## config.mk

```make
export PLATFORM = asap7
export DESIGN_NAME = pc_sequencer
export DESIGN_NICKNAME = d
export VERILOG_FILES = /design/src/rtl/pc_pkg.sv /design/src/rtl/ras_stack.sv /design/src/rtl/pc_sequencer.sv
export SDC_FILE = /design/constraint.sdc
export NUM_CORES = 1
export LEC_CHECK = 0
export BUFFER_PORTS_ARGS = -buffer_cell BUFx2_ASAP7_75t_R
export CORE_MARGIN = 0.5
export CORE_UTILIZATION = 35
export CORNER = BC
export DETAILED_ROUTE_END_ITERATION = 10
export PLACE_DENSITY = 0.62
export SETUP_SLACK_MARGIN = 40.0
export SLEW_MARGIN = 40
export SYNTH_ARGS = -nofsm -noshare
export SYNTH_HDL_FRONTEND = slang
export SYNTH_SLANG_ARGS = --single-unit
```

## constraint.sdc

```tcl
# times in ps, capacitances in fF
create_clock -name clk -period 400 [get_ports clk]
set_input_delay 20 -clock clk [delete_from_list [all_inputs] [get_ports clk]]
set_output_delay 20 -clock clk [all_outputs]
set_load 2 [all_outputs]
```

## src/rtl/pc_pkg.sv

```systemverilog
// Shared types and helpers for the program-counter sequencer.
// Next-PC mode encodings, PC step and immediate sign extension.
package pc_pkg;

  typedef enum logic [2:0] {
    SEQ  = 3'd0,
    BEQ  = 3'd1,
    BNE  = 3'd2,
    J    = 3'd3,
    JAL  = 3'd4,
    JR   = 3'd5,
    LOAD = 3'd6
  } mode_t;

  localparam int PC_STEP = 4;

  // Callers cast the result down to their own PC width.
  function automatic logic [63:0] sext16(
    input logic [15:0] v
  );
    return {{48{v[15]}}, v};
  endfunction

endpackage

```

## src/rtl/ras_stack.sv

```systemverilog
// Circular return-address stack; when full, a push
// overwrites the oldest entry and the count saturates.
module ras_stack
  import pc_pkg::*;
#(
  parameter int WIDTH = 32,
  parameter int DEPTH = 4
) (
  input  logic             clk,
  input  logic             reset,
  input  logic             push,
  input  logic             pop,
  input  logic [WIDTH-1:0] din,
  output logic [WIDTH-1:0] top,
  output logic             empty,
  output logic             full
);

  localparam int PW = $clog2(DEPTH);
  localparam int CW = PW + 1;
  localparam logic [CW-1:0] FULL_CNT = CW'(DEPTH);

  logic [WIDTH-1:0] mem [DEPTH];
  logic [PW-1:0]    ptr;
  logic [PW-1:0]    wptr;
  logic [CW-1:0]    cnt;

  assign wptr  = ptr + PW'(1);
  assign top   = mem[ptr];
  assign empty = (cnt == '0);
  assign full  = (cnt == FULL_CNT);

  always_ff @(posedge clk) begin
    if (reset) begin
      ptr <= '0;
      cnt <= '0;
    end else if (push) begin
      ptr <= wptr;
      if (!full)
        cnt <= cnt + CW'(1);
    end else if (pop && !empty) begin
      ptr <= ptr - PW'(1);
      cnt <= cnt - CW'(1);
    end
  end

  always_ff @(posedge clk) begin
    if (push)
      mem[wptr] <= din;
  end

endmodule

```

## src/rtl/pc_sequencer.sv

```systemverilog
// Program counter with next-PC mux, RAS, exceptions
// and misaligned-target trapping.
module pc_sequencer
  import pc_pkg::*;
#(
  parameter int          WIDTH     = 32,
  parameter logic [63:0] RESET_VEC = 64'h0,
  parameter logic [63:0] EXC_VEC   = 64'h80,
  parameter int          RAS_DEPTH = 4
) (
  input  logic             clk,
  input  logic             reset,
  input  logic             stall,
  input  logic [2:0]       mode,
  input  logic             zero,
  input  logic [15:0]      imm16,
  input  logic [25:0]      imm26,
  input  logic [WIDTH-1:0] reg_target,
  input  logic [WIDTH-1:0] load_val,
  input  logic             exc,
  output logic [WIDTH-1:0] pc,
  output logic [WIDTH-1:0] pc_plus4,
  output logic [WIDTH-1:0] epc,
  output logic             addr_err,
  output logic             ras_miss,
  output logic             ras_ovf,
  output logic             ras_empty
);

  localparam logic [WIDTH-1:0] RV = WIDTH'(RESET_VEC);
  localparam logic [WIDTH-1:0] EV = WIDTH'(EXC_VEC);

  logic [WIDTH-1:0] off;
  logic [WIDTH-1:0] br_tgt;
  logic [WIDTH-1:0] j_tgt;
  logic [WIDTH-1:0] nxt;
  logic [WIDTH-1:0] ras_top;
  logic             ras_full;
  logic             is_beq, is_bne, is_j;
  logic             is_jal, is_jr, is_ld;
  logic             mis, miss_n, adv;
  logic             push, pop;

  assign pc_plus4 = pc + WIDTH'(PC_STEP);
  assign off      = WIDTH'(sext16(imm16));
  assign br_tgt   = pc_plus4 + (off << 2);
  assign j_tgt    = {pc_plus4[WIDTH-1:28],
                     imm26, 2'b00};

  assign is_beq = (mode == BEQ);
  assign is_bne = (mode == BNE);
  assign is_j   = (mode == J);
  assign is_jal = (mode == JAL);
  assign is_jr  = (mode == JR);
  assign is_ld  = (mode == LOAD);

  assign mis =
    (is_jr && (reg_target[1:0] != 2'b00)) ||
    (is_ld && (load_val[1:0] != 2'b00));

  // A trapped JR still consumes its RAS entry.
  assign miss_n = is_jr && !mis &&
    (ras_empty || (ras_top != reg_target));

  assign adv  = !reset && !exc && !stall;
  assign push = adv && is_jal;
  assign pop  = adv && is_jr;

  always_comb begin
    nxt = pc_plus4;
    unique case (1'b1)
      is_beq:         if (zero) nxt = br_tgt;
      is_bne:         if (!zero) nxt = br_tgt;
      is_j, is_jal:   nxt = j_tgt;
      is_jr:          nxt = reg_target;
      is_ld:          nxt = load_val;
      default:        nxt = pc_plus4;
    endcase
  end

  always_ff @(posedge clk) begin
    if (reset) begin
      pc       <= RV;
      epc      <= '0;
      addr_err <= 1'b0;
      ras_miss <= 1'b0;
    end else if (exc) begin
      pc       <= EV;
      epc      <= pc;
      addr_err <= 1'b0;
      ras_miss <= 1'b0;
    end else if (stall) begin
      addr_err <= 1'b0;
      ras_miss <= 1'b0;
    end else begin
      pc       <= mis ? EV : nxt;
      addr_err <= mis;
      ras_miss <= miss_n;
      if (mis)
        epc <= pc;
    end
  end

  always_ff @(posedge clk) begin
    if (reset)
      ras_ovf <= 1'b0;
    else if (push && ras_full)
      ras_ovf <= 1'b1;
  end

  ras_stack #(
    .WIDTH (WIDTH),
    .DEPTH (RAS_DEPTH)
  ) u_ras (
    .clk   (clk),
    .reset (reset),
    .push  (push),
    .pop   (pop),
    .din   (pc_plus4),
    .top   (ras_top),
    .empty (ras_empty),
    .full  (ras_full)
  );

endmodule

```

; Yosys cells after proc, flatten, opt, wreduce, memory -nomap -nowiden
; Memories as Yosys holds them, arrays and structs flattened. A register that Yosys moved wholly into a read port is not among the register bits.
; Index checks and enable logic that the tools add are counted.
[op_classes]
addsub = 6
n_mul = 0
n_div = 0
order_cmp = 0
n_eq_ne = 10
n_shift = 0
n_mux = 18
bitwise = 0
reduce_logical = 27
[op_table]
columns = op, n
row1 = $mux 32, 6
row2 = $pmux 32 s5, 1
row3 = $add 32x3->32 const B, 1
row4 = $add 32x32->32, 1
row5 = $ne 32x32->1, 1
row6 = $mux 8, 2
row7 = $eq 3x3->1 const B, 4
row8 = $logic_and 1x1->1, 10
row9 = $mux 3, 3
row10 = $mux 2, 4
row11 = $reduce_bool 2->1, 4
row12 = $eq 3x2->1 const B, 2
row13 = $logic_not 1->1, 5
row14 = $reduce_and 2->1, 2
row15 = $reduce_or 2->1, 2
row16 = $add 3x1->3 const B, 1
row17 = $eq 3x1->1 const B, 1
row18 = $logic_not 3->1, 1
row19 = $reduce_or 3->1, 1
row20 = $sub 3x1->3 const B, 1
row21 = $add 2x1->2 const B, 1
row22 = $logic_or 1x1->1, 2
row23 = $mux 1, 2
row24 = $ne 2x1->1 const B, 1
row25 = other kinds (2), 2
[totals]
ff_bits = 72
latch_bits = 0
ramBits = 128
rom_bits = 0
in_bits = 114
mem_count = 1
[mem_list]
columns = name, depth, word_bits, read_ports, rd_ports_with_merged_regs, write_ports, line
row1 = u_ras.mem, 4, 32, 1, 1, 1, ras_stack.sv:23  ; logic [WIDTH-1:0] mem [DEPTH];

; Depth between registers and ports, before layout
; Gate-level depths: netlist of run 1.
[logic_depth]
depth_word = 9
ltp_mapped = 16

; By module
; From an unflattened synthesis of run 1, not the netlist that was laid out.
[unflattened]
hier_cells = 1786
area_unflattened_um2 = 209.733
[by_module_without_submodules]
columns = module, n_inst, cells_each, area_per_inst_um2
row1 = pc_sequencer, 1, 1080, 121.014
row2 = ras_stack, 1, 706, 88.719

; Worst setup path before layout of run 1
; Ideal clock, no wire load.
[synth_path]
path_type = register -> register
startpoint = register pc[2]
endpoint = register pc[27]
t_arrival_ps = 380.5
slack_ps = 4.2
path_stages_with_launch = 16
n_path_buf = 1
cell_sequence = DFFHQNx1 BUFx3 OR2x2 XNOR2x2 FAx1 INVx1 OR3x1 OA211x2 OA31x2 OA211x2 AO31x2 AO221x2 OA21x2 XNOR2x2 AO21x1 AND3x1
[synth_via]
elab_chain_len = 5
elab_cells_between_ends = 6
[synth_rtl]
columns = element, line
row1 = "start, declared", pc_sequencer.sv:21  ; output logic [WIDTH-1:0] pc,
row2 = "start signal, assigned", pc_sequencer.sv:96  ; pc <= mis ? EV : nxt;
row3 = $add 32x3->32 (*), pc_sequencer.sv:44  ; assign pc_plus4 = pc + WIDTH'(PC_STEP);
row4 = net pc_plus4[4], pc_sequencer.sv:22  ; output logic [WIDTH-1:0] pc_plus4,
row5 = $add 32x32->32 (*), pc_sequencer.sv:46  ; assign br_tgt = pc_plus4 + (off << 2);
row6 = "$mux 32, on equally long branches", "pc_sequencer.sv:73, pc_sequencer.sv:72"
row7 = $pmux 32 s5 (*), pc_sequencer.sv:71  ; unique case (1'b1)
row8 = $mux 32 (*), pc_sequencer.sv:96
; The timed path passes the listed nets; every way through them passes the cells marked *.
; A chain may end at the register's enable or synchronous reset.

; Worst setup path after layout of run 1
[layout_path]
startpoint = register pc[2]
endpoint = register pc[30]
[layout_via]
elab_chain_len = 5
elab_cells_between_ends = 6
[layout_rtl]
columns = element, line
row1 = $add 32x3->32 (*), pc_sequencer.sv:44
row2 = $add 32x32->32, pc_sequencer.sv:46
row3 = "$mux 32, on equally long branches", "pc_sequencer.sv:73, pc_sequencer.sv:72"
row4 = $pmux 32 s5 (*), pc_sequencer.sv:71
row5 = $mux 32 (*), pc_sequencer.sv:96
; Mark *: on every way between the ends. The rest lies on a longest branch, timed or not.

==> results of run 1 <==
## metrics by stage
step                instances  cell area (sq um)  utilization, %
detailed placement       2055                225            38.1
global placement         2055                225            38.1
global route             2117                235            39.7
finish                   2117                235            39.7
floorplan                1730                208               -
CTS                      2105                233            39.5
## per-layer routing
metal / global-route usage (%) / wire [um] / up-vias
M7: 0 / 0 / -
M6: 0 / 8 / 0
M5: 2.44 / 206 / 4
M4: 2.64 / 634 / 215
M3: 23.0 / 3020 / 1132
M2: 24.9 / 2240 / 9352
M1: - / - / 6438
## what timing repair did
action                                  CTS  global route
setup buffers                            21             9
hold endpoints to repair                  6             1
pin swaps                                24            30
endpoints found under the setup margin   21            17
hold buffers                              7             1
resized for setup                        23             4
## cell families (layout without fill, tap and decap cells)
family                     after synthesis  after routing  synth area share [%]
adders and majority gates                7              7                 0.476
xor gates and xnor gates                85             85                  6.55
and+or+nand+nor                        541            541                  23.8
AOI/OAI and AO/OA                      611            611                  32.6
DFF                                    202            202                  28.3
buffers and inverters                  284            491                  8.20
## cells in the final DEF, fill, tap and decap left out, drive strengths merged, types with 2 or more instances in the layout
master	n
AND2	111
AO22	27
AND3	42
OA22	3
OR3	37
INV	147
AOI22	11
OA21	89
MAJ	6
AO32	19
OAI21	45
NOR3	11
AOI221	2
AO21	242
OAI22	4
OR2	59
NAND3	4
AND5	9
OA31	9
AO31	3
AND4	8
DFFHQN	202
OR4	25
NAND2	115
BUF	344
AOI21	15
AOI211	8
AO222	5
AO221	34
XNOR2	56
OR5	12
XOR2	29
OA211	86
NOR2	108
AO211	6
## state kept, by name (all words and copies together) (netlist names), named ones only
register / flops
u_ras.mem: 128
epc: 32
pc: 32
u_ras.cnt: 3
u_ras.ptr: 2
addr_err: 1
ras_miss: 1
ras_ovf: 1
## critical path: cells and delay by family (launching register included)
family	cells	cell delay, ps
AO/OA/AOI/OAI	6	136
flip-flops	1	52
AND/OR/NAND/NOR	5	176
## path summary, 6_finish.rpt
kind	from	to	slack, ps	cells past startpoint
setup / recovery	pc[2]	pc[30]	22	11
hold / removal	reset	pc[12]	0.3	4
setup reg to reg	pc[2]	pc[30]	22	11
hold reg to reg	u_ras.mem[2][1]	u_ras.mem[2][1]	45	2
## power by group
| part | switching (W) | total, W | internal (W) |
|---|---|---|---|
| sequential | 0.0000338 | 0.000864 | 0.000830 |
| clock | 0.000286 | 0.000616 | 0.000330 |
| combinational | 0.000222 | 0.000472 | 0.000250 |
| total | 0.000542 | 0.00195 | 0.00141 |
## area by class of cell
cell class,instances,area (sq um)
clock inverters,3,0.292
repair buffers,325,25.7
inverters,144,6.43
fillers,2858,356
multi-input cells,1244,133
well taps,180,5.25
flip-flops and latches,202,59.0
clock buffers,19,4.69
==> impl_metrics.tcl, run 1 <==
set metrics [dict create \
    final_nets 2045 \
    gp_congestion 0.615 \
    port_buffers 213 \
    worstHoldPathType "in -> reg" \
    yosysUniqueCellTypes 50 \
    clkLatencyLatePin_ps 64 \
    die_area_sq_um 645 \
    critPathKind "reg -> reg" \
    synthTopCellsByArea "DFFHQNx1, AO21x1, OA211x2" \
    max_slew.worst_pin.slew_ps 164 \
    netlist_top_cells_count "AO21x1, DFFHQNx1, INVx1, BUFx2, NAND2x1" \
    synth_top_area_share_pct 28.3 \
    area_growth_pct 12.6 \
    drc_errors 0 \
    status "completed" \
    start_util_pct 35.3 \
    antenna_cells 0 \
    row_count 90 \
    dpl_worst_slack_ps 4.81 \
    die_w_um 25.4 \
    clkTransAtPathRegs_ps 15 \
    synth_most_common_cell "AO21x1" \
    synth_top_cell_by_area "DFFHQNx1" \
    final-hold-violation-count 0 \
    cap_viol_max_count 0 \
    crit_path_end_kind "register" \
    wl_per_cell_um 2.88 \
    final_max_slew_viol_count 0 \
    via_per_inst 8.10 \
    power_w 0.00195 \
    fmax_ghz 2.65 \
    first_pass_iters 4 \
    cts_tree "done" \
    worstPathArrival_ps 431 \
    synth.yosys.warnings 1 \
    hpwl_um 4570 \
    grt_pass1_wl_um 8770 \
    crit_fanout 7 \
    h-tree-depth 1 \
    synth-seq-area-share_pct 28.3 \
    leakagePower_nw 166 \
    layout-drive-gt1-share_pct 43.6 \
    critPathMaxStageDelay_ps 52 \
    num_io_pins 214 \
    syn_inst 1730 \
    clockBufferDepth 3 \
    numCtsBuffers 13 \
    synth_flop_cell "DFFHQNx1" \
    cp_cell_sequence "OR4x2, OR3x2, OR5x2, AO21x2, OR5x1, AOI211x1, AOI221x1, AO32x1, OAI21x1, AO221x1, AND3x1" \
    crit_required_ps 453 \
    cp_slowest_cell "DFFHQNx2" \
    rsz0062_at_grt "yes" \
    grt-ovfl-total 0 \
    setup_tns_ps 0 \
    wl_um 6110 \
    ys_ff_latch 202 \
    cts.sinks 202 \
    power.density_nw_per_um2 8320 \
    dr_total_vias 17141 \
    async_reset_ff_share_pct 0 \
    ant_nets 0 \
    syn_nets 1845 \
    ir_drop_v 0.00483 \
    period_minus_slack_ps 378 \
    die_h_um 25.4 \
    grt_pass1_vias 15140 \
    fin_crit_sh_pct 94.5 \
    drt_iter0_drc 446 \
    core_sq_um 590 \
    netlist_area_sq_um 208 \
    fin_hold_ws_ps 0.274 \
    track_usage_pct 11.0 \
    ctsRootBufferMaster "BUFx8" \
    finalSetupViolations 0 \
    start_kind "register" \
    maxSlewHeadroom_pct 48.6 \
    syn_avg_cell_area_sq_um 0.120 \
    grt_max_degree 65 \
    worst_slack_ps 22.2 \
    finClkSkew_ps 6.03 \
]
Note: power is estimated with default switching activity, not from simulation.
==> run 2, diff against run 1 <==
--- a/config.mk
+++ b/config.mk
@@ -7,10 +7,11 @@
 export LEC_CHECK = 0
 export BUFFER_PORTS_ARGS = -buffer_cell BUFx2_ASAP7_75t_R
 export CORE_MARGIN = 0.5
-export CORE_UTILIZATION = 35
+export CORE_UTILIZATION = 49
 export CORNER = BC
 export DETAILED_ROUTE_END_ITERATION = 10
-export PLACE_DENSITY = 0.62
+export PLACE_DENSITY = 0.78
+export REMOVE_ABC_BUFFERS = 1
 export SETUP_SLACK_MARGIN = 40.0
 export SLEW_MARGIN = 40
 export SYNTH_ARGS = -nofsm -noshare
==> run 2 against run 1 <==
- fmax is 1.6% higher
- sequential share of layout area about the same
- first-iteration DRC count down 3.1%
- highest routed layer is now M5
- sequential power about the same
- largest cell class unchanged
==> impl_metrics.tcl, run 2 (synthesized netlist as in run 1, its figures left out) <==
set metrics [dict create \
    crit_fanout 5 \
    ctsRootBufferMaster "BUFx4" \
    route.m3.wl_um 2690 \
    largest_register "u_ras.mem" \
    maxSlewHeadroom_pct 47.7 \
    grt_pass1_vias 15376 \
    wl_per_cell_um 2.68 \
    largest_reg_flops 128 \
    numCtsBuffers 25 \
    die_h_um 21.6 \
    grt_pass1_wl_um 8360 \
    core_sq_um 421 \
    final_max_slew_viol_count 0 \
    critPathMaxStageDelay_ps 45 \
    drc_errors 0 \
    track_usage_pct 14.2 \
    setup_tns_ps 0 \
    cp_cell_sequence "BUFx3, INVx3, OA21x2, OA211x2, FAx1, INVx1, OR3x1, OA211x2, OA31x2, OA211x2, AO31x2, AO221x2, NAND2x1, OA211x2, OA21x2, OA211x2" \
    gp_congestion 0.604 \
    row_count 76 \
    port_buffers 213 \
    clkTransAtPathRegs_ps 13 \
    fmax_ghz 2.69 \
    wl_um 5670 \
    top_regs "u_ras.mem (128), epc (32), pc (32)" \
    rsz0062_at_grt "yes" \
    multi_input_area_sq_um 133 \
    cts_tree "done" \
    cpMostUsedCell "OA211x2" \
    dr_total_vias 17413 \
    finalSetupViolations 0 \
    num_io_pins 214 \
    leakagePower_nw 165 \
    critPathKind "reg -> reg" \
    fin_crit_sh_pct 92.9 \
    layout-drive-gt1-share_pct 44.2 \
    grt-ovfl-total 0 \
    max_slew.worst_pin.slew_ps 167 \
    status "completed" \
    grt_max_degree 59 \
    ir_drop_v 0.00282 \
    area_growth_pct 12.7 \
    worstHoldPathType "in -> reg" \
    finClkSkew_ps 5.49 \
    clkLatencyLatePin_ps 73 \
    crit_path_end_kind "register" \
    h-tree-depth 1 \
    final_common_cell "BUFx2" \
    die_area_sq_um 467 \
    final_nets 2062 \
    wl_m4_um 900 \
    layout_common_cells "BUFx2, AO21x1, DFFHQNx1, INVx1, NAND2x1" \
    worstPathArrival_ps 434 \
    antenna_cells 0 \
    final-hold-violation-count 0 \
    cts.sinks 202 \
    seq_area_sq_um 58.9 \
    drt_iter0_drc 432 \
    via_per_inst 8.23 \
    first_pass_iters 4 \
    cp_slowest_cell "DFFHQNx1" \
    wl_m2_um 1930 \
    period_minus_slack_ps 372 \
    clockBufferDepth 3 \
    hpwl_um 4170 \
    fillerInstances 2157 \
    die_w_um 21.6 \
    start_kind "register" \
    ant_nets 0 \
    cap_viol_max_count 0 \
    start_util_pct 49.4 \
    utilization_pct 55.8 \
    power.density_nw_per_um2 8430 \
    crit_required_ps 463 \
]
## run 2: changes by cell type in the layout (fill, tap and decap cells not counted), sizes merged
cell  previous run  this run
BUF            344       372
INV            147       145
## run 2: area by class of cell
class	count	share of cell area, %
flip-flops and latches	202	25.1
multi-input cells	1244	56.6
clock buffers	42	2.51
inverters	144	2.76
well taps	152	1.89
repair buffers	330	11.1
clock inverters	1	0.0311
## run 2: final timing paths
kind | from | endpoint | slack (ps) | cells past startpoint
setup / recovery | pc[2] | pc[23] | 28 | 16
hold / removal | reg_target[31] | pc[31] | 4 | 5
setup reg to reg | pc[2] | pc[23] | 28 | 16
hold reg to reg | u_ras.mem[3][13] | u_ras.mem[3][13] | 45 | 2
## run 2: worst max-delay path, delay by kind of cell, from the launching register on
kind | cells | cell delay, ps
buffers and inverters | 3 | 37
DFF | 1 | 45
adders and majority gates | 1 | 21
and+or+nand+nor | 2 | 37
AOI/OAI and AO/OA | 10 | 218
## run 2: repair_timing
action                                 4_1_cts  5_1_grt
setup endpoints to repair                   20       20
pin swaps                                   24       23
setup buffers                               17       12
gates resized for setup                     16       12
hold buffers                                25        1
endpoints found under the hold margin       20        1
## run 2: layer usage
metal | share of wire (%) | global-route usage [%]
M2 | 34 | 33.6
M3 | 48 | 28.7
M4 | 16 | 4.55
M5 | 2.5 | 2.11
M6 | 0 | 0
M7 | 0 | 0
## run 2: metrics by stage
| step | instances | cell area (sq um) | power, W | setup WS [ps] | hold WS, ps |
|---|---|---|---|---|---|
| 2_1_floorplan | 1590 | 198 | 0.00123 | -208 | 14.7 |
| 3_5_place_dp | 2015 | 223 | 0.00134 | 17.2 | 33.1 |
| 4_1_cts | 2100 | 233 | 0.00197 | 31.4 | 0.467 |
| 3_3_place_gp | 2015 | 223 | 0.00134 | 20.7 | 33.0 |
| 5_1_grt | 2115 | 235 | 0.00202 | 23.7 | 0.171 |
| 6_report | 2115 | 235 | 0.00198 | 28.2 | 3.84 |
## run 2: power breakdown
group,internal (W),switching (W),total [W]
logic,0.000250,0.000220,0.000470
registers,0.000831,0.0000348,0.000866
clock network,0.000359,0.000284,0.000644
total,0.00144,0.000539,0.00198
